===== config.mk =====
export PLATFORM = ihp-sg13g2
export DESIGN_NAME = sync_fifo_ram_flat
export DESIGN_NICKNAME = d
export VERILOG_FILES = /design/src/rtl/sync_fifo_ram_if.sv /design/src/rtl/sync_fifo_ram.sv /design/src/flat_wrapper.sv
export SDC_FILE = /design/constraint.sdc
export NUM_CORES = 1
export LEC_CHECK = 0
export ABC_AREA = 0
export BUFFER_PORTS_ARGS = -buffer_cell sg13g2_buf_4
export CORE_ASPECT_RATIO = 2
export CORE_MARGIN = 20
export CORE_UTILIZATION = 54
export CTS_CLUSTER_SIZE = 8
export DETAILED_ROUTE_END_ITERATION = 10
export PLACE_DENSITY = 0.77
export SLEW_MARGIN = 30
export SYNTH_ARGS = -nofsm -noshare
export SYNTH_HDL_FRONTEND = slang
export SYNTH_SLANG_ARGS = --single-unit

===== constraint.sdc =====
create_clock -name clk -period 1.1 [get_ports clk]
set_input_delay 0.055 -clock clk [delete_from_list [all_inputs] [get_ports clk]]
set_output_delay 0.055 -clock clk [all_outputs]
set_load 0.03 [all_outputs]

===== src/rtl/sync_fifo_ram_if.sv =====
// Handshake bundle between a producer/consumer pair and sync_fifo_ram.
// Widths follow the FIFO's DATA_W and DEPTH parameters.
interface sync_fifo_ram_if #(
    parameter int unsigned DATA_W = 16,
    parameter int unsigned DEPTH  = 8
);
    localparam int unsigned CNT_W = $clog2(DEPTH + 1);

    logic              wr_en;
    logic [DATA_W-1:0] wr_data;
    logic              rd_en;
    logic [DATA_W-1:0] rd_data;
    logic              rd_valid;
    logic              full;
    logic              almost_full;
    logic              empty;
    logic [CNT_W-1:0]  count;
    logic              overflow;
    logic              underflow;

    modport master (
        output wr_en, wr_data, rd_en,
        input  rd_data, rd_valid, full, almost_full, empty, count, overflow, underflow
    );

    modport slave (
        input  wr_en, wr_data, rd_en,
        output rd_data, rd_valid, full, almost_full, empty, count, overflow, underflow
    );
endinterface


===== src/rtl/sync_fifo_ram.sv =====
// Single-clock FIFO on an inferred simple dual-port RAM with registered read port,
// occupancy counter, registered status flags and overflow/underflow pulses.
module sync_fifo_ram #(
    parameter int unsigned DATA_W    = 16,
    parameter int unsigned DEPTH     = 8,
    parameter int unsigned AFULL_LVL = 6
) (
    input  logic           clk,
    input  logic           rst,
    sync_fifo_ram_if.slave bus
);
    localparam int unsigned ADDR_W = $clog2(DEPTH);
    localparam int unsigned CNT_W  = $clog2(DEPTH + 1);

    logic [DATA_W-1:0] mem [DEPTH];
    logic [ADDR_W-1:0] wr_ptr;
    logic [ADDR_W-1:0] rd_ptr;
    logic              rd_acc_c;
    logic              wr_acc_c;
    logic [CNT_W-1:0]  cnt_nxt_c;

    // Accept decisions use the registered flags; a full FIFO still takes a write paired with a read.
    always_comb begin
        rd_acc_c  = bus.rd_en & ~bus.empty;
        wr_acc_c  = bus.wr_en & (~bus.full | bus.rd_en);
        cnt_nxt_c = bus.count;
        if (wr_acc_c && !rd_acc_c) begin
            cnt_nxt_c = bus.count + CNT_W'(1);
        end else if (rd_acc_c && !wr_acc_c) begin
            cnt_nxt_c = bus.count - CNT_W'(1);
        end
    end

    // Storage is not reset; reset only blocks the write.
    always_ff @(posedge clk) begin
        if (!rst && wr_acc_c) begin
            mem[wr_ptr] <= bus.wr_data;
        end
    end

    always_ff @(posedge clk) begin
        if (rst) begin
            wr_ptr          <= '0;
            rd_ptr          <= '0;
            bus.count       <= '0;
            bus.empty       <= 1'b1;
            bus.full        <= 1'b0;
            bus.almost_full <= 1'b0;
            bus.rd_data     <= '0;
            bus.rd_valid    <= 1'b0;
            bus.overflow    <= 1'b0;
            bus.underflow   <= 1'b0;
        end else begin
            if (wr_acc_c) begin
                wr_ptr <= wr_ptr + ADDR_W'(1);
            end
            // Old word wins on a same-address collision since mem updates non-blocking.
            if (rd_acc_c) begin
                bus.rd_data <= mem[rd_ptr];
                rd_ptr      <= rd_ptr + ADDR_W'(1);
            end
            bus.rd_valid    <= rd_acc_c;
            bus.count       <= cnt_nxt_c;
            bus.empty       <= (cnt_nxt_c == '0);
            bus.full        <= (cnt_nxt_c == CNT_W'(DEPTH));
            bus.almost_full <= (cnt_nxt_c >= CNT_W'(AFULL_LVL));
            bus.overflow    <= bus.wr_en & ~wr_acc_c;
            bus.underflow   <= bus.rd_en & ~rd_acc_c;
        end
    end
endmodule


===== src/flat_wrapper.sv =====
// flat-port wrapper written by rule: the top's interface ports become plain ports
module sync_fifo_ram_flat 
#(
    parameter int unsigned DATA_W    = 16,
    parameter int unsigned DEPTH     = 8,
    parameter int unsigned AFULL_LVL = 6
)
  (clk, rst, bus_wr_en, bus_wr_data, bus_rd_en, bus_rd_data, bus_rd_valid, bus_full, bus_almost_full, bus_empty, bus_count, bus_overflow, bus_underflow);
  sync_fifo_ram_if #(.DATA_W(DATA_W), .DEPTH(DEPTH)) bus_i ();
  input  logic clk;
  input  logic rst;
  input wire logic [$bits(bus_i.wr_en)-1:0] bus_wr_en;
  input wire logic [$bits(bus_i.wr_data)-1:0] bus_wr_data;
  input wire logic [$bits(bus_i.rd_en)-1:0] bus_rd_en;
  output wire logic [$bits(bus_i.rd_data)-1:0] bus_rd_data;
  output wire logic [$bits(bus_i.rd_valid)-1:0] bus_rd_valid;
  output wire logic [$bits(bus_i.full)-1:0] bus_full;
  output wire logic [$bits(bus_i.almost_full)-1:0] bus_almost_full;
  output wire logic [$bits(bus_i.empty)-1:0] bus_empty;
  output wire logic [$bits(bus_i.count)-1:0] bus_count;
  output wire logic [$bits(bus_i.overflow)-1:0] bus_overflow;
  output wire logic [$bits(bus_i.underflow)-1:0] bus_underflow;
  assign bus_i.wr_en = bus_wr_en;
  assign bus_i.wr_data = bus_wr_data;
  assign bus_i.rd_en = bus_rd_en;
  assign bus_rd_data = bus_i.rd_data;
  assign bus_rd_valid = bus_i.rd_valid;
  assign bus_full = bus_i.full;
  assign bus_almost_full = bus_i.almost_full;
  assign bus_empty = bus_i.empty;
  assign bus_count = bus_i.count;
  assign bus_overflow = bus_i.overflow;
  assign bus_underflow = bus_i.underflow;
  sync_fifo_ram #(.DATA_W(DATA_W), .DEPTH(DEPTH), .AFULL_LVL(AFULL_LVL)) u_core (.clk(clk), .rst(rst), .bus(bus_i));
endmodule

===== ihp-sg13g2_excerpts/config.mk =====
# Some lines of ihp-sg13g2/config.mk
# A value set with ?= is a default, which the design's own settings replace.
export DONT_USE_CELLS += \
sg13g2_lgcp_1 \
sg13g2_sighold \
sg13g2_slgcp_1 \
sg13g2_dfrbp_2
export IO_PLACER_V ?= Metal2
export IO_PLACER_H ?= Metal3
export CORE_MARGIN ?= 17.5
export PLACE_DENSITY ?= 0.65
export MIN_ROUTING_LAYER    ?= Metal2
export MAX_ROUTING_LAYER    ?= Metal5

===== ihp-sg13g2_excerpts/tech.lef =====
# Some lines of ihp-sg13g2/lef/sg13g2_tech.lef
LAYER Metal1
  TYPE ROUTING ;
  DIRECTION HORIZONTAL ;
  PITCH 0.42 ;
  WIDTH 0.16 ;
END Metal1
LAYER Metal2
  TYPE ROUTING ;
  DIRECTION VERTICAL ;
  PITCH 0.48 ;
  WIDTH 0.20 ;
END Metal2
LAYER Metal3
  TYPE ROUTING ;
  DIRECTION HORIZONTAL ;
  PITCH 0.42 ;
  WIDTH 0.20 ;
END Metal3
LAYER Metal4
  TYPE ROUTING ;
  DIRECTION VERTICAL ;
  PITCH 0.48 ;
  WIDTH 0.20 ;
END Metal4
LAYER Metal5
  TYPE ROUTING ;
  DIRECTION HORIZONTAL ;
  PITCH 0.42 ;
  WIDTH 0.20 ;
END Metal5
# Some lines of ihp-sg13g2/lef/sg13g2_stdcell.lef
SITE CoreSite
  CLASS CORE ;
  SIZE 0.48 BY 3.78 ;
END CoreSite

===== ihp-sg13g2_excerpts/setRC.tcl =====
# Some lines of ihp-sg13g2/setRC.tcl
# kohm/um and pF/um, for estimates until the routed wires are extracted.
set_layer_rc -layer Metal2 -resistance 2.53519E-03 -capacitance 1.69121E-04
set_layer_rc -layer Metal3 -resistance 1.54329E-03 -capacitance 1.82832E-04
set_layer_rc -layer Metal4 -resistance 6.31424E-04 -capacitance 1.66454E-04
set_layer_rc -layer Metal5 -resistance 6.84051E-04 -capacitance 8.57431E-05
set_wire_rc -signal -resistance 2.07259E-03 -capacitance 1.73072E-04
set_wire_rc -clock -resistance 2.48603E-03 -capacitance 1.44812E-04

===== ihp-sg13g2_excerpts/cells.lib =====
/* Parts of the Liberty data used for synthesis and timing (excerpt, values as in the source).
   Cells: for some kinds of gate, the type with the most total area after synthesis (run 1). It also
   covers part of the worst setup path after synthesis (run 1). Some of that path's arcs have their
   delay table, in full. Further tables are examples, with their first few index points only.
   Everything else is left out. */
/* ihp-sg13g2/lib/sg13g2_stdcell_typ_1p20V_25C.lib */
library (sg13g2_stdcell_typ_1p20V_25C) {
  delay_model : table_lookup;
  capacitive_load_unit (1,pf);
  leakage_power_unit : "1pW";
  time_unit : "1ns";
  voltage_unit : "1V";
  input_threshold_pct_fall : 50;
  input_threshold_pct_rise : 50;
  nom_temperature : 25;
  nom_voltage : 1.2;
  output_threshold_pct_fall : 50;
  output_threshold_pct_rise : 50;
  slew_lower_threshold_pct_fall : 20;
  slew_lower_threshold_pct_rise : 20;
  slew_upper_threshold_pct_fall : 80;
  slew_upper_threshold_pct_rise : 80;
  operating_conditions (sg13g2_stdcell_typ_1p20V_25C) {
    process : 1;
    temperature : 25;
    voltage : 1.2;
  }
  lu_table_template (TIMING_DELAY_7x7ds1) {
    variable_1 : input_net_transition;
    variable_2 : total_output_net_capacitance;
  }
  power_lut_template (passive_POWER_7x1ds1) {
    variable_1 : input_transition_time;
  }
  cell (sg13g2_buf_16) {
    area : 45.36;
    pin (X) {
      direction : "output";
      function : "A";
      max_capacitance : 4.8;
      timing () {
        related_pin : "A";
        timing_sense : positive_unate;
        timing_type : combinational;
        cell_rise (TIMING_DELAY_7x7ds1) {
          index_1 ("0.0186, 0.0966, 0.174, 0.3294, 0.6408, 1.263, 2.5074");
          index_2 ("0.001, 0.3744, 0.624, 1.0368, 1.728, 2.88, 4.8");
          values ( \
            "0.0559696, 0.129942, 0.174003, 0.246122, 0.366899, 0.567565, 0.901839", \
            "0.09361, 0.168776, 0.212744, 0.284899, 0.405533, 0.606663, 0.940961", \
            "0.118026, 0.195208, 0.238981, 0.311206, 0.431669, 0.632459, 0.966917", \
            "0.153532, 0.234971, 0.278392, 0.350112, 0.470125, 0.670778, 1.00496", \
            "0.20233, 0.294003, 0.336776, 0.408536, 0.527923, 0.72739, 1.06152", \
            "0.267844, 0.375442, 0.419163, 0.490642, 0.60992, 0.808407, 1.14129", \
            "0.357741, 0.487835, 0.534002, 0.609052, 0.728364, 0.926306, 1.25873" \
          );
        }
      }
    }
    pin (A) {
      direction : "input";
      capacitance : 0.0170499;
    }
  }
  cell (sg13g2_dfrbpq_1) {
    area : 48.9888;
    cell_leakage_power : 510.516;
    pin (Q) {
      direction : "output";
      function : "IQ";
      max_capacitance : 0.3;
    }
    pin (CLK) {
      direction : "input";
      capacitance : 0.00276968;
      internal_power () {
        rise_power (passive_POWER_7x1ds1) {
          index_1 ("0.0186, 0.0966");
          values ( \
            "0.0110468, 0.0106605" \
          );
        }
      }
    }
    pin (D) {
      direction : "input";
      capacitance : 0.00141962;
    }
    pin (RESET_B) {
      direction : "input";
      capacitance : 0.00508666;
    }
    ff (IQ,IQN) {
      clear : "RESET_B'";
      clocked_on : "CLK";
      next_state : "D";
    }
  }
  cell (sg13g2_mux2_1) {
    area : 18.144;
    cell_leakage_power : 246.339;
    pin (X) {
      direction : "output";
      function : "(!S*A0)+(S*A1)";
      max_capacitance : 0.3;
    }
    pin (A0) {
      direction : "input";
      capacitance : 0.00278055;
    }
    pin (A1) {
      direction : "input";
      capacitance : 0.00288461;
    }
    pin (S) {
      direction : "input";
      capacitance : 0.00505031;
    }
  }
  cell (sg13g2_nor3_2) {
    area : 16.3296;
    pin (Y) {
      direction : "output";
      function : "!(A+B+C)";
      max_capacitance : 0.6;
      timing () {
        related_pin : "C";
        timing_sense : negative_unate;
        timing_type : combinational;
        cell_rise (TIMING_DELAY_7x7ds1) {
          index_1 ("0.0186, 0.0966, 0.174, 0.3294, 0.6408, 1.263, 2.5074");
          index_2 ("0.001, 0.0468, 0.078, 0.1296, 0.216, 0.36, 0.6");
          values ( \
            "0.0462979, 0.253526, 0.390759, 0.617562, 0.997037, 1.62928, 2.68308", \
            "0.0695274, 0.282839, 0.420789, 0.648393, 1.02916, 1.66096, 2.71514", \
            "0.0837911, 0.313448, 0.451341, 0.678827, 1.05892, 1.69223, 2.74592", \
            "0.103388, 0.372808, 0.514885, 0.74282, 1.1224, 1.75539, 2.80949", \
            "0.131708, 0.469908, 0.631673, 0.872589, 1.25616, 1.88833, 2.94145", \
            "0.171893, 0.606864, 0.806901, 1.08925, 1.50625, 2.1514, 3.20189", \
            "0.229713, 0.794729, 1.05377, 1.40776, 1.91268, 2.63493, 3.73142" \
          );
        }
      }
    }
    pin (A) {
      direction : "input";
      capacitance : 0.00575969;
    }
    pin (B) {
      direction : "input";
      capacitance : 0.0057518;
    }
    pin (C) {
      direction : "input";
      capacitance : 0.00557185;
    }
  }
  cell (sg13g2_o21ai_1) {
    area : 9.072;
    cell_leakage_power : 126.64;
    pin (Y) {
      direction : "output";
      function : "!((A1+A2)*B1)";
      max_capacitance : 0.3;
    }
    pin (A1) {
      direction : "input";
      capacitance : 0.00337155;
    }
    pin (A2) {
      direction : "input";
      capacitance : 0.0033406;
    }
    pin (B1) {
      direction : "input";
      capacitance : 0.00320963;
    }
  }
}

**Word level (Yosys, flattened, before mapping)**

Memory sizes are Yosys's and may differ from the RTL's. A register that Yosys moved wholly into a read port is not among the register bits.
Cells that the tools add are included.

- Flip-flop bits (word level): 16
- Latch bits: 0
- Memory bits (writable): 128
- Memory bits (read-only): 0
- Output and inout bits: 26
- Memories kept: 1

Memory list:

| memory | words | bits a word | rd ports | clocked after Yosys merged registers in | write ports | line | RTL |
|---|---|---|---|---|---|---|---|
| u_core.mem | 8 | 16 | 1 | 1 | 1 | sync_fifo_ram.sv:15 | `logic [DATA_W-1:0] mem [DEPTH];` |

- Add/subtract/negate cells: 4
- $mul: 0
- Div/mod/pow operators: 0
- Order comparisons: 1
- Equal/unequal tests: 1
- Shift-type cells: 0
- Multiplexer cells: 4
- Bitwise operators: 9
- Reduce and logical (&&, ||, !) cells: 7

Operator list:

| operator | number |
|---|---|
| two-way mux 4 bit | 2 |
| adder 3 x 1 -> 3 bit (second input constant) | 2 |
| adder 4 x 1 -> 4 bit (second input constant) | 1 |
| AND 1 bit | 4 |
| equality test 4 bit (second input constant) | 1 |
| >= comparator 4 x 3 -> 1 bit (second input constant) | 1 |
| zero test 4 bit | 1 |
| inverter 1 bit | 4 |
| subtractor 4 x 1 -> 4 bit (second input constant) | 1 |
| logical AND 1 bit | 3 |
| zero test 1 bit | 3 |
| two-way mux 1 bit | 2 |
| bitwise OR 1 bit | 1 |

**Depth between registers and ports, before layout**

Gate-level depths: netlist (run 1).

- Depth after elaboration: 8
- Depth in mapped cells: 8
- Gate-level depth less buffers: 5

**Worst setup path before layout (run 1)**

Ideal clock, no wire load.

- Path type: register to register
- Start: register, netlist name u_core.bus.full
- End: memory u_core.mem[3][10]
- Setup time: 0.122 ns
- Data arrival time: 1.131 ns
- Slack: -0.154 ns
- Cell stages (with the launch flop): 9
- Buffers on the path: 3
- Period minus slack after synthesis: 1.254 ns
- Path through: dfrbpq_1 > nand2b_2 > and2_1 > buf_8 > nand3_1 > nor3_2 > buf_8 > buf_16 > mux2_1

- Longest elaborated chain between the ends: 6

Ends and longest elaborated chain:

| element | line | RTL |
|---|---|---|
| inverter 1 bit | sync_fifo_ram.sv:25 | `wr_acc_c = bus.wr_en & (~bus.full \| bus.rd_en);` |
| bitwise OR 1 bit | sync_fifo_ram.sv:25 |  |
| AND 1 bit | sync_fifo_ram.sv:25 |  |
| logical AND 1 bit | sync_fifo_ram.sv:36 | `if (!rst && wr_acc_c) begin` |
| two-way mux 1 bit | sync_fifo_ram.sv:36 |  |
| two-way mux 1 bit (not written as such) | sync_fifo_ram.sv:37 | `mem[wr_ptr] <= bus.wr_data;` |
| end: declaration | sync_fifo_ram.sv:15 |  |

Every way passes these cells.

**Final worst setup path (run 1)**

- Start: register, netlist name u_core.bus.full
- End: memory u_core.mem[7][11]

- Longest elaborated chain between the ends: 6

Ends and longest elaborated chain:

| element | line |
|---|---|
| inverter 1 bit | sync_fifo_ram.sv:25 |
| bitwise OR 1 bit | sync_fifo_ram.sv:25 |
| AND 1 bit | sync_fifo_ram.sv:25 |
| logical AND 1 bit | sync_fifo_ram.sv:36 |
| two-way mux 1 bit | sync_fifo_ram.sv:36 |
| two-way mux 1 bit (not written as such) | sync_fifo_ram.sv:37 |

Every way passes these cells.

**Use of the excerpt's cells after synthesis (run 1)**

Instances and area:

| cell type | number | area (um2) |
|---|---|---|
| dfrbpq_1 | 160 | 7838.2 |
| mux2_1 | 130 | 2358.7 |
| o21ai_1 | 32 | 290.3 |
| buf_16 | 3 | 136.1 |
| nor3_2 | 4 | 65.3 |
| types not in the excerpt (25) | 183 | 2636.2 |
| total | 512 | 13324.9 |

**Slew, load and delay along the worst setup path after synthesis (run 1)**

Ideal clock, no wire load.

- Path type: register to register
- Clock arrival at the launching flip-flop: 0.0000 ns

Arcs:

| cell type | arc | edges | input transition (ns) | fanout | load capacitance (pF) | arc delay (ns) |
|---|---|---|---|---|---|---|
| dfrbpq_1 | CLK->Q | rise->fall | 0.0000 | 2 | 0.0355 | 0.2270 |
| nand2b_2 | B->Y | fall->rise | 0.1147 | 5 | 0.0143 | 0.0688 |
| and2_1 | B->X | rise->rise | 0.0559 | 1 | 0.0087 | 0.1095 |
| buf_8 | A->X | rise->rise | 0.0493 | 4 | 0.0144 | 0.0760 |
| nand3_1 | C->Y | rise->fall | 0.0223 | 4 | 0.0217 | 0.1838 |
| nor3_2 | C->Y | fall->rise | 0.2026 | 1 | 0.0087 | 0.1273 |
| buf_8 | A->X | rise->rise | 0.1162 | 7 | 0.0479 | 0.1187 |
| buf_16 | A->X | rise->rise | 0.0410 | 10 | 0.0510 | 0.0767 |
| mux2_1 | S->X | rise->fall | 0.0276 | 1 | 0.0014 | 0.1437 |

- Data arrival time: 1.1314 ns
- Data required time: 0.9779 ns
- Slack: -0.1536 ns

==> qor.yml, run 1 <==
outcome:
  outcome: "complete, but fails checks"
  violations: "max-fanout violations, negative setup slack"
setup_path:
  r2r_slack_ps: -50
  crit_end: "u_core.mem[7][11]$_DFFE_PP_"
  endpoint_kind: "flip-flop"
  r2r_end: "u_core.mem[7][11]$_DFFE_PP_"
  critPathKind: "flip-flop to flip-flop"
  arrival_ps: 1400
  cp_data_required_time_ps: 1350
  worstPathMaxFanout: 4
  reg2reg_depth: 8
  cp-start-kind: "flip-flop"
  crit_path_start: "u_core.bus.full$_SDFF_PP0_"
  regToRegStartpoint: "u_core.bus.full$_SDFF_PP0_"
timing:
  setup_slack_ps: -49.3
  fin_hold_ws_ps: 218
  setup_viol: 45
  finalCritPeriodShare_pct: 104
  drv_fanout: 1
  fin_crit_ps: 1150
  relSlewSlack_pct: 91.2
  rsz0062_at_grt: "yes"
  fmax_mhz: 870
  finClkSkew_ps: 10.4
  tightest_slew_ps: 221
  finalHoldViolCount: 0
  slew_violations: 0
route:
  via_per_inst: 5.72
  wl_per_cell_um: 29.7
  num_vias: 4694
  drt_iter0_markers: 222
  drc: 0
  drt_first_pass_iters: 4
  detail-route-antenna-nets: 0
  wl_mm: 24.4
die:
  initial_core_util_pct: 54.8
  dieArea_um2: 39600
  die_y_um: 262
  core_area_um2: 24300
  io_pins: 46
  row_count: 58
  taps: 0
  die_w_um: 151
power:
  switchingPower_w: 0.00318
  p_clk_share_pct: 34.4
  power_density_nw_per_um2: 1020
  seq_power_share_pct: 53.3
  leakagePower_nw: 579
  p_comb_share_pct: 12.3
  p_sw_share_pct: 17.6
  vdd_drop_max_mv: 10.5
  intPower_w: 0.0149
min_path:
  hp-class: "input port to flip-flop"
logic_synthesis:
  synth_top_area_share_pct: 58.8
  syn_avg_cell_area_um2: 26.0
  syn_inst: 512
  synth_commonest_cells: "dfrbpq_1 (160), mux2_1 (130), mux4_1 (32), o21ai_1 (32), buf_1 (31)"
  synth_largest_area_cell: "dfrbpq_1"
  synth_cell_types: 30
  syn-cell-area_um2: 13300
  ys_seq_area_share_pct: 58.8
  ys_ff_latch: 160
  ys_warn_count: 1
  synthTopCellsByArea: "dfrbpq_1 (59%), mux2_1 (18%), mux4_1 (9.2%)"
  synth-main-ff-cell: "dfrbpq_1"
  synth_most_common_cell: "dfrbpq_1"
global_routing:
  antenna_found_initial: 0
  grt_util_metal2_pct: 24.1
  use_metal4_pct: 0.0903
  grt_max_degree: 17
  grt_pass1_wl_mm: 37.0
  gr-total-overflow: 0
  grtUsageTotal_pct: 8.52
  busiest_layer: "Metal2"
  gr-usage-metal3_pct: 11.1
  grt_pass1_vias: 5061
clocking:
  clkTransAtPathRegs_ps: 30
  clk_latency_ps: 370
  tritoncts: "done"
  cts_sinks: 160
  cts_root_buffer: "buf_8"
  htreeDepth: 5
  clock_path_buffers: 3
  numCtsBuffers: 49
placement:
  place_congestion: 0.484
  io_buffers: 45
  placed_area_um2: 15400
  placedCellCount: 729
  dp_hpwl_mm: 17.1
cells_and_area:
  nFillCells: 921
  multiInputGateArea_um2: 4820
  final_nets: 842
  diodes: 0
  area_growth_pct: 33.7
  fin_cells: 821
  final_area_um2: 17800
  drive_gt1_share_pct: 19.4
  seqCellArea_um2: 7840
run:
  cap_violations: 0
[registers in the layout (all words and copies together), names as in the netlist, 3 cells and up]
name and cells:
u_core.bus.count 4, u_core.rd_ptr 3, u_core.mem 128, u_core.wr_ptr 3, u_core.bus.rd_data 16
[power groups by stage]
stage                     Clock (W)  Combinational, W  Sequential [W]
after floorplan                   0           0.00143         0.00964
after global placement            0           0.00197         0.00964
after detailed placement          0           0.00204         0.00970
after CTS                   0.00626           0.00213         0.00964
after global routing        0.00655           0.00237         0.00972
final                       0.00623           0.00222         0.00966
[worst min path at each step]
stage                   start                              end  depth (start not counted)
3_3_place_gp              rst    u_core.wr_ptr[1]$_SDFFE_PP0P_                          2
6_report            bus_rd_en      u_core.bus.empty$_SDFF_PP1_                          6
2_1_floorplan       bus_rd_en  u_core.bus.underflow$_SDFF_PP0_                          2
3_5_place_dp              rst    u_core.rd_ptr[0]$_SDFFE_PP0P_                          2
5_1_grt                   rst    u_core.wr_ptr[2]$_SDFFE_PP0P_                          3
4_1_cts        bus_wr_data[7]       u_core.mem[4][7]$_DFFE_PP_                          2
[final cells by class]
cell class	instances	share of cell area, %
flip-flops and latches	160	44.0
clock buffers	50	8.48
tie cells	160	6.52
multi-input cells	291	27.0
repair buffers	154	13.8
inverters	6	0.183
[cell families after synthesis]
logic type,count (synthesis),synth area share [%]
xor+xnor,8,0.871
mux,162,26.9
simple gates,67,4.63
compound gates,54,3.76
other cells,1,0.0545
buf+inv,60,5.01
flops,160,58.8
[layer usage]
layer,wire (um),part of all wire [%]
Metal2,15000,62
Metal3,8850,36
Metal4,512,2.1
Metal5,0,0
[layout by cell type, fill, tap and decap left out, types with 2 or more instances in the layout]
cell type,count
tiehi,160
dfrbpq_1,157
mux2_1,130
buf_8,53
buf_4,53
buf_1,37
mux4_1,32
o21ai_1,32
buf_16,27
dlygate4sd3_1,20
a21oi_1,18
nand2b_1,17
nor2_1,16
buf_2,14
nand3_1,7
inv_1,6
xnor2_1,6
nand2_1,5
and2_1,5
nor3_2,4
nor2b_1,3
dfrbpq_2,3
xor2_1,2
nor3_1,2
a22oi_1,2
a21o_1,2
[critical path, stage by stage, from the launching register on]
cell	delay, ps
dfrbpq_2	180
nand2b_2	40
and2_2	110
nand3_1	90
buf_4	110
nor3_2	140
buf_2	130
buf_8	80
mux2_1	160
[stage by stage]
stage	setup TNS, ps	utilization [%]	power [W]	setup slack, ps
after CTS	-786	71.8	0.0180	-50.4
after floorplan	-5110	-	0.0111	-131
after global routing	-5070	73.3	0.0187	-98.4
after global placement	-1400	63.4	0.0116	-51.1
after detailed placement	-2050	63.4	0.0117	-57.0
final	-986	73.3	0.0181	-49.3
[repair_timing]
item,CTS,global route
setup buffers,8,15
setup endpoints to repair,83,120
pin swaps,5,5
hold buffers,19,1
gates resized for setup,15,31
endpoints found under the hold margin,137,8
cloned,0,0
(Power assumes the default switching activity.)
==> run 2: changes to the inputs <==
--- a/config.mk
+++ b/config.mk
@@ -5,7 +5,7 @@
 export SDC_FILE = /design/constraint.sdc
 export NUM_CORES = 1
 export LEC_CHECK = 0
-export ABC_AREA = 0
+export ABC_AREA = 1
 export BUFFER_PORTS_ARGS = -buffer_cell sg13g2_buf_4
 export CORE_ASPECT_RATIO = 2
 export CORE_MARGIN = 20
==> run 2 against run 1 <==
Net effect: the flow still finishes with violations (max-fanout violations, negative setup slack); worst setup slack got worse by 16 ps; sequential power rose by 0.9%; global-route usage rose by 0.71 points; register-to-register slack about the same; cell area rose by 1.3%; clock power about the same; hold slack lost 200 ps; non-clock buffer count is 16 higher; power increased by 1.3%; clock skew fell by 3.6 ps; wire length rose by 11%; critical path type is now input port to flip-flop; critical endpoint is now u_core.mem[6][12]$_DFFE_PP_.
==> qor.yml, run 2 <==
timing:
  slew_violations: 0  # unchanged
  fin_crit_ps: 1170  # +16.1 ps
  setup_viol: 20  # -56%
  finClkSkew_ps: 6.84  # -3.58 ps
  drv_fanout: 1  # unchanged
  fmax_mhz: 858  # -1.4%
  tightest_slew_ps: 246  # +25.6 ps
  finalHoldViolCount: 0  # unchanged
  finalCritPeriodShare_pct: 106  # +1.5 points
  tns_ps: -622  # +364 ps
  relSlewSlack_pct: 90.2  # -1.0 points
  rsz0062_at_grt: "yes"
  setup_slack_ps: -65.4  # -16.1 ps
  fin_hold_ws_ps: 20.5  # -197 ps
setup_path:
  cp_slowest_cell: "dlygate4sd3_1"
  arrival_ps: 1390  # about the same
  path_cells: "dlygate4sd3_1 > buf_4 > inv_4 > nand2_2 > nand2_2 > nor2_2 > nand2_2 > nor2_2 > nand2_2 > buf_4 > buf_8 > o21ai_1"
  max_stage_delay_ps: 350  # +170 ps
  critPathKind: "input port to flip-flop"
  reg2reg_depth: 9  # +1
  regToRegStartpoint: "u_core.bus.full$_SDFF_PP0_"
  cp_data_required_time_ps: 1330  # -20 ps
  endpoint_kind: "flip-flop"
  crit_top_cell: "nand2_2"
  cp-start-kind: "input port"
  worstPathMaxFanout: 6  # +2
  r2r_end: "u_core.mem[6][12]$_DFFE_PP_"
  r2r_slack_ps: -60  # about the same
route:
  wl_mm: 27.1  # +11%
  dr_wl_metal3_mm: 10.2  # +15%
  detail-route-antenna-nets: 0  # unchanged
  wl_metal2_mm: 15.3  # +1.8%
  num_vias: 6489  # +38%
  drt_iter0_markers: 425  # +91%
  via_per_inst: 5.74  # +0.44%
  metal4WireLength_mm: 1.59  # +210%
  drc: 0  # unchanged
  wl_per_cell_um: 24.0  # -19%
  drt_first_pass_iters: 5  # +1
power:
  p_comb_share_pct: 12.9  # +0.6 points
  leakagePower_nw: 528  # -8.8%
  power_density_nw_per_um2: 1020  # about the same
  vdd_drop_max_mv: 18.5  # +77%
  p_clk_share_pct: 34.0  # -0.4 points
  switchingPower_w: 0.00362  # +14%
  p_sw_share_pct: 19.7  # +2.2 points
  intPower_w: 0.0147  # -1.4%
  seq_power_share_pct: 53.1  # -0.2 points
global_routing:
  grt_max_degree: 17  # unchanged
  grt_pass1_vias: 6270  # +24%
  grt_pass1_wl_mm: 41.3  # +12%
  gr-total-overflow: 0  # unchanged
  grtUsageTotal_pct: 9.23  # +0.71 points
  antenna_found_initial: 0  # unchanged
logic_synthesis:
  synth-main-ff-cell: "dfrbpq_1"
  syn_avg_cell_area_um2: 16.5  # -37%
  synth_largest_area_cell: "dfrbpq_1"
  ys_ff_latch: 160  # unchanged
  synth_commonest_cells: "nand2_1 (183), dfrbpq_1 (160), o21ai_1 (131)"
  syn_inst: 808  # +58%
  synthTopCellsByArea: "dfrbpq_1 (59%), nand2_1 (10%), o21ai_1 (8.9%)"
  synth_top_area_share_pct: 58.9  # +0.12 points
  synth_cell_types: 22  # -27%
  synth_most_common_cell: "nand2_1"
  ys_warn_count: 1  # unchanged
  syn-cell-area_um2: 13300  # -0.20%
  ys_seq_area_share_pct: 58.9  # +0.12 points
cells_and_area:
  final_nets: 1152  # +37%
  area_growth_pct: 35.8
  diodes: 0  # unchanged
  regMostFlops: "u_core.mem"
  nFillCells: 1036  # +12%
  reg_top3: "u_core.mem (128), u_core.bus.rd_data (16), u_core.bus.count (4)"
  final_util_pct: 74.6  # +1.3 points
  final_area_um2: 18100  # +1.3%
  fin_cells: 1130  # +38%
  final_common_cell: "nand2_1"
  final_cell_mix: "nand2_1 (171), tiehi (160), dfrbpq_1 (155)"
  largest_reg_flops: 128  # unchanged
  drive_gt1_share_pct: 18.7  # -0.69 points
min_path:
  hp-class: "input port to flip-flop"
  min_to: "u_core.mem[2][8]$_DFFE_PP_"
  min_path_cells: 3  # -3
  hold_start: "bus_wr_data[8]"
placement:
  placedCellCount: 1052  # +44%
  dp_hpwl_mm: 18.9  # +11%
  io_buffers: 45  # unchanged
  place_congestion: 0.475  # -1.9%
  placed_area_um2: 15600  # +1.3%
die:
  taps: 0  # unchanged
  die_w_um: 151  # about the same
  dieArea_um2: 39500  # -0.16%
  row_count: 58  # unchanged
  initial_core_util_pct: 54.9  # +0.13 points
  core_area_um2: 24200  # -0.43%
  die_y_um: 262  # about the same
  io_pins: 46  # unchanged
run:
  cap_violations: 0  # unchanged
clocking:
  clock_path_buffers: 3  # unchanged
  cts_sinks: 160  # unchanged
  numCtsBuffers: 49  # unchanged
  tritoncts: "done"
  clkTransAtPathRegs_ps: 30  # about the same
  clk_latency_ps: 370  # about the same
  cts_root_buffer: "buf_8"
  htreeDepth: 5  # unchanged
outcome:
  violations: "max-fanout violations, negative setup slack"
  outcome: "complete, but fails checks"
run 2: changes by cell type in the layout (fill, tap and decap cells not counted), sizes merged, moves of 30 or more:
cell,delta
inv,+30
nand3,+80
nand2b,+47
mux4,-32
mux2,-130
buf,+30
nand2,+182
o21ai,+99
run 2: cells by family (layout without fill, tap and decap cells):
family	after synthesis	in the layout	synth area share (%)
flops	160	160	58.9
simple gates	368	368	22.7
other cells	1	160	0.0546
xor+xnor	3	3	0.327
buf+inv	92	255	5.29
compound gates	184	184	12.7
run 2: power groups by stage:
stage / logic (W) / clock network (W) / registers [W]
3_3_place_gp: 0.00212 / 0 / 0.00976
4_1_cts: 0.00222 / 0.00625 / 0.00973
3_5_place_dp: 0.00217 / 0 / 0.00979
5_1_grt: 0.00264 / 0.00654 / 0.00983
2_1_floorplan: 0.00133 / 0 / 0.00979
6_report: 0.00236 / 0.00623 / 0.00975
run 2: worst max path at each step:
stage	from	end	depth (start not counted)
final	bus_rd_en	u_core.mem[6][12]$_DFFE_PP_	12
after global routing	u_core.bus.full$_SDFF_PP0_	u_core.mem[6][12]$_DFFE_PP_	9
after CTS	u_core.bus.full$_SDFF_PP0_	u_core.mem[6][10]$_DFFE_PP_	10
after detailed placement	u_core.bus.empty$_SDFF_PP1_	u_core.bus.rd_data[9]$_SDFFE_PP0P_	5
after floorplan	u_core.bus.full$_SDFF_PP0_	u_core.mem[2][0]$_DFFE_PP_	8
after global placement	u_core.bus.empty$_SDFF_PP1_	u_core.bus.rd_data[10]$_SDFFE_PP0P_	5
run 2: layout make-up:
type | instances | area, um2 | share of cell area [%]
Sequential cell | 160 | 7850 | 43.5
Multi-Input combinational cell | 555 | 4820 | 26.7
Timing Repair Buffer | 170 | 2510 | 13.9
Clock buffer | 49 | 1500 | 8.33
Tie cell | 160 | 1160 | 6.43
Inverter | 36 | 209 | 1.16
run 2: worst max-delay path, delay by kind of cell:
family,cells,cell delay [ps]
AND/OR/NAND/NOR,6,560
buffers and inverters,5,690
AO/OA/AOI/OAI,1,90
run 2: timing repair:
action,4_1_cts,5_1_grt
pin swaps,3,19
setup buffers,7,18
endpoints found under the setup margin,36,124
resized for setup,12,94
hold endpoints to repair,12,0
hold buffers,5,0
run 2: routing by layer:
metal	GRT usage [%]	share of wire, %
Metal2	25.1	56
Metal3	12.8	38
Metal4	0.170	5.9
Metal5	0	0.070
run 2: through the flow:
stage,setup slack [ps],power [W]
2_1_floorplan,86.6,0.0111
3_3_place_gp,32.9,0.0119
3_5_place_dp,-33.1,0.0120
4_1_cts,0.0407,0.0182
5_1_grt,-145,0.0190
6_report,-65.4,0.0183
==> run 3: changes to the inputs <==
--- a/config.mk
+++ b/config.mk
@@ -12,7 +12,7 @@
 export CORE_UTILIZATION = 54
 export CTS_CLUSTER_SIZE = 8
 export DETAILED_ROUTE_END_ITERATION = 10
-export PLACE_DENSITY = 0.77
+export PLACE_DENSITY = 0.78
 export SLEW_MARGIN = 30
 export SYNTH_ARGS = -nofsm -noshare
 export SYNTH_HDL_FRONTEND = slang
==> run 3 against run 2 <==
Net effect: the flow still finishes with violations (max-fanout violations, negative setup slack); hold slack lost 17 ps; via count increased by 2.8%; sequential power is essentially flat; global-route usage rose by 0.28 points; fmax up 3.6%; combinational power is 2% higher; cell area shrank 0.13%; critical path type is now flip-flop to flip-flop; largest cell class unchanged.
==> qor.yml, run 3 (same netlist as run 2, synthesis figures left out) <==
placement:
  io_buffers: 45  # unchanged
  dp_hpwl_mm: 19.1  # +1.0%
  place_congestion: 0.472  # -0.57%
  placed_area_um2: 15600  # -0.29%
  placedCellCount: 1056  # +0.38%
clocking:
  cts_sinks: 160  # unchanged
  clock_path_buffers: 3  # unchanged
  cts_root_buffer: "buf_8"
  htreeDepth: 5  # unchanged
  tritoncts: "done"
  clk_latency_ps: 370  # about the same
  clkTransAtPathRegs_ps: 30  # about the same
  numCtsBuffers: 49  # unchanged
outcome:
  violations: "max-fanout violations, negative setup slack"
  outcome: "complete, but fails checks"
route:
  via_per_inst: 5.87  # +2.2%
  drt_first_pass_iters: 5  # unchanged
  wl_per_cell_um: 24.9  # +3.9%
  drc: 0  # unchanged
  detail-route-antenna-nets: 0  # unchanged
  wl_mm: 28.3  # +4.4%
  num_vias: 6669  # +2.8%
  drt_iter0_markers: 501  # +18%
cells_and_area:
  fin_cells: 1136  # +0.53%
  largest_reg_flops: 128  # unchanged
  diodes: 0  # unchanged
  area_growth_pct: 35.6
  reg_top3: "u_core.mem (128), u_core.bus.rd_data (16), u_core.bus.count (4)"
  final_common_cell: "nand2_1"
  regMostFlops: "u_core.mem"
  drive_gt1_share_pct: 18.0  # -0.71 points
  final_area_um2: 18000  # -0.13%
  final_nets: 1158  # +0.52%
  nFillCells: 988  # -4.6%
  final_cell_mix: "nand2_1 (174), tiehi (160), dfrbpq_1 (157)"
  final_util_pct: 74.5  # -0.098 points
timing:
  tns_ps: -234  # +387 ps
  slew_violations: 0  # unchanged
  setup_slack_ps: -25.1  # +40.3 ps
  finalHoldViolCount: 0  # unchanged
  rsz0062_at_grt: "yes"
  relSlewSlack_pct: 89.6  # -0.54 points
  finClkSkew_ps: 5.53  # -1.31 ps
  fin_crit_ps: 1130  # -40.3 ps
  fmax_mhz: 889  # +3.6%
  tightest_slew_ps: 260  # +13.6 ps
  drv_fanout: 1  # unchanged
  setup_viol: 16  # -20%
  finalCritPeriodShare_pct: 102  # -3.7 points
global_routing:
  gr-total-overflow: 0  # unchanged
  antenna_found_initial: 0  # unchanged
  grt_max_degree: 17  # unchanged
  grt_pass1_vias: 6270  # unchanged
  grtUsageTotal_pct: 9.50  # +0.28 points
  grt_pass1_wl_mm: 42.1  # +2.0%
power:
  leakagePower_nw: 537  # +1.7%
  vdd_drop_max_mv: 15.2  # -18%
  p_total_w: 0.0184  # +0.21%
  power_density_nw_per_um2: 1020  # +0.34%
min_path:
  hp-class: "input port to flip-flop"
setup_path:
  endpoint_kind: "flip-flop"
  critPathKind: "flip-flop to flip-flop"
  cp_data_required_time_ps: 1330  # about the same
  worstPathMaxFanout: 6  # unchanged
  cp-start-kind: "flip-flop"
  arrival_ps: 1360  # -30 ps
die:
  die_w_um: 151  # unchanged
  die_y_um: 262  # unchanged
  io_pins: 46  # unchanged
  dieArea_um2: 39500  # unchanged
  initial_core_util_pct: 54.9  # unchanged
  core_area_um2: 24200  # unchanged
  taps: 0  # unchanged
  row_count: 58  # unchanged
run:
  cap_violations: 0  # unchanged
[run 3: cell count changes in the layout (fill, tap and decap cells not counted), sizes merged]
cell | previous run | this run
dlygate4sd3 | 5 | 3
buf | 214 | 222
[run 3: timing repair]
action / CTS / global route
setup buffers: 7 / 23
endpoints found under the hold margin: 8 / 0
pin swaps: 1 / 27
hold buffers: 3 / 0
gates resized for setup: 14 / 92
setup endpoints to repair: 58 / 128
[run 3: layout make-up]
type	instances	area, um2	share of cell area [%]
multi-input combinational	555	4820	26.7
clock buffer	49	1500	8.34
tie	160	1160	6.44
sequential	160	7840	43.5
inverter	36	216	1.20
timing repair buffer	176	2490	13.8
[run 3: worst paths after layout]
kind / startpoint / end / slack (ps) / cells after the start
hold reg to reg: u_core.mem[1][11]$_DFFE_PP_ / u_core.mem[1][11]$_DFFE_PP_ / 280 / 2
setup reg to reg: u_core.bus.full$_SDFF_PP0_ / u_core.mem[4][10]$_DFFE_PP_ / -30 / 9
hold / removal: bus_wr_data[11] / u_core.mem[6][11]$_DFFE_PP_ / 3 / 3
setup / recovery: u_core.bus.full$_SDFF_PP0_ / u_core.mem[4][10]$_DFFE_PP_ / -30 / 9
[run 3: worst max-delay path, stage by stage (launching register included)]
cell and delay [ps]:
dfrbpq_2 180, nand2_2 40, nand2_2 60, nor2_2 130
nand4_1 180, buf_8 150, buf_8 80, buf_8 70
nand2_1 40, o21ai_1 60
[run 3: where the power goes]
group	switching (W)	internal, W	total (W)
registers	0.000390	0.00935	0.00974
logic	0.00131	0.00109	0.00240
clock network	0.00194	0.00431	0.00624
[run 3: metal layers]
layer / track usage, % / vias up / wire [um]
Metal1: - / 3319 / -
Metal2: 26.3 / 3036 / 15900
Metal3: 13.0 / 314 / 10500
Metal4: 0 / 0 / 1990
Metal5: 0 / - / 0
[run 3: per-stage QoR]
step	hold slack (ps)	worst slack, ps
after global placement	227	-23.0
after detailed placement	228	-57.6
after CTS	1.83	2.91
after floorplan	154	86.6
after global routing	5.32	-106
final	3.27	-25.1
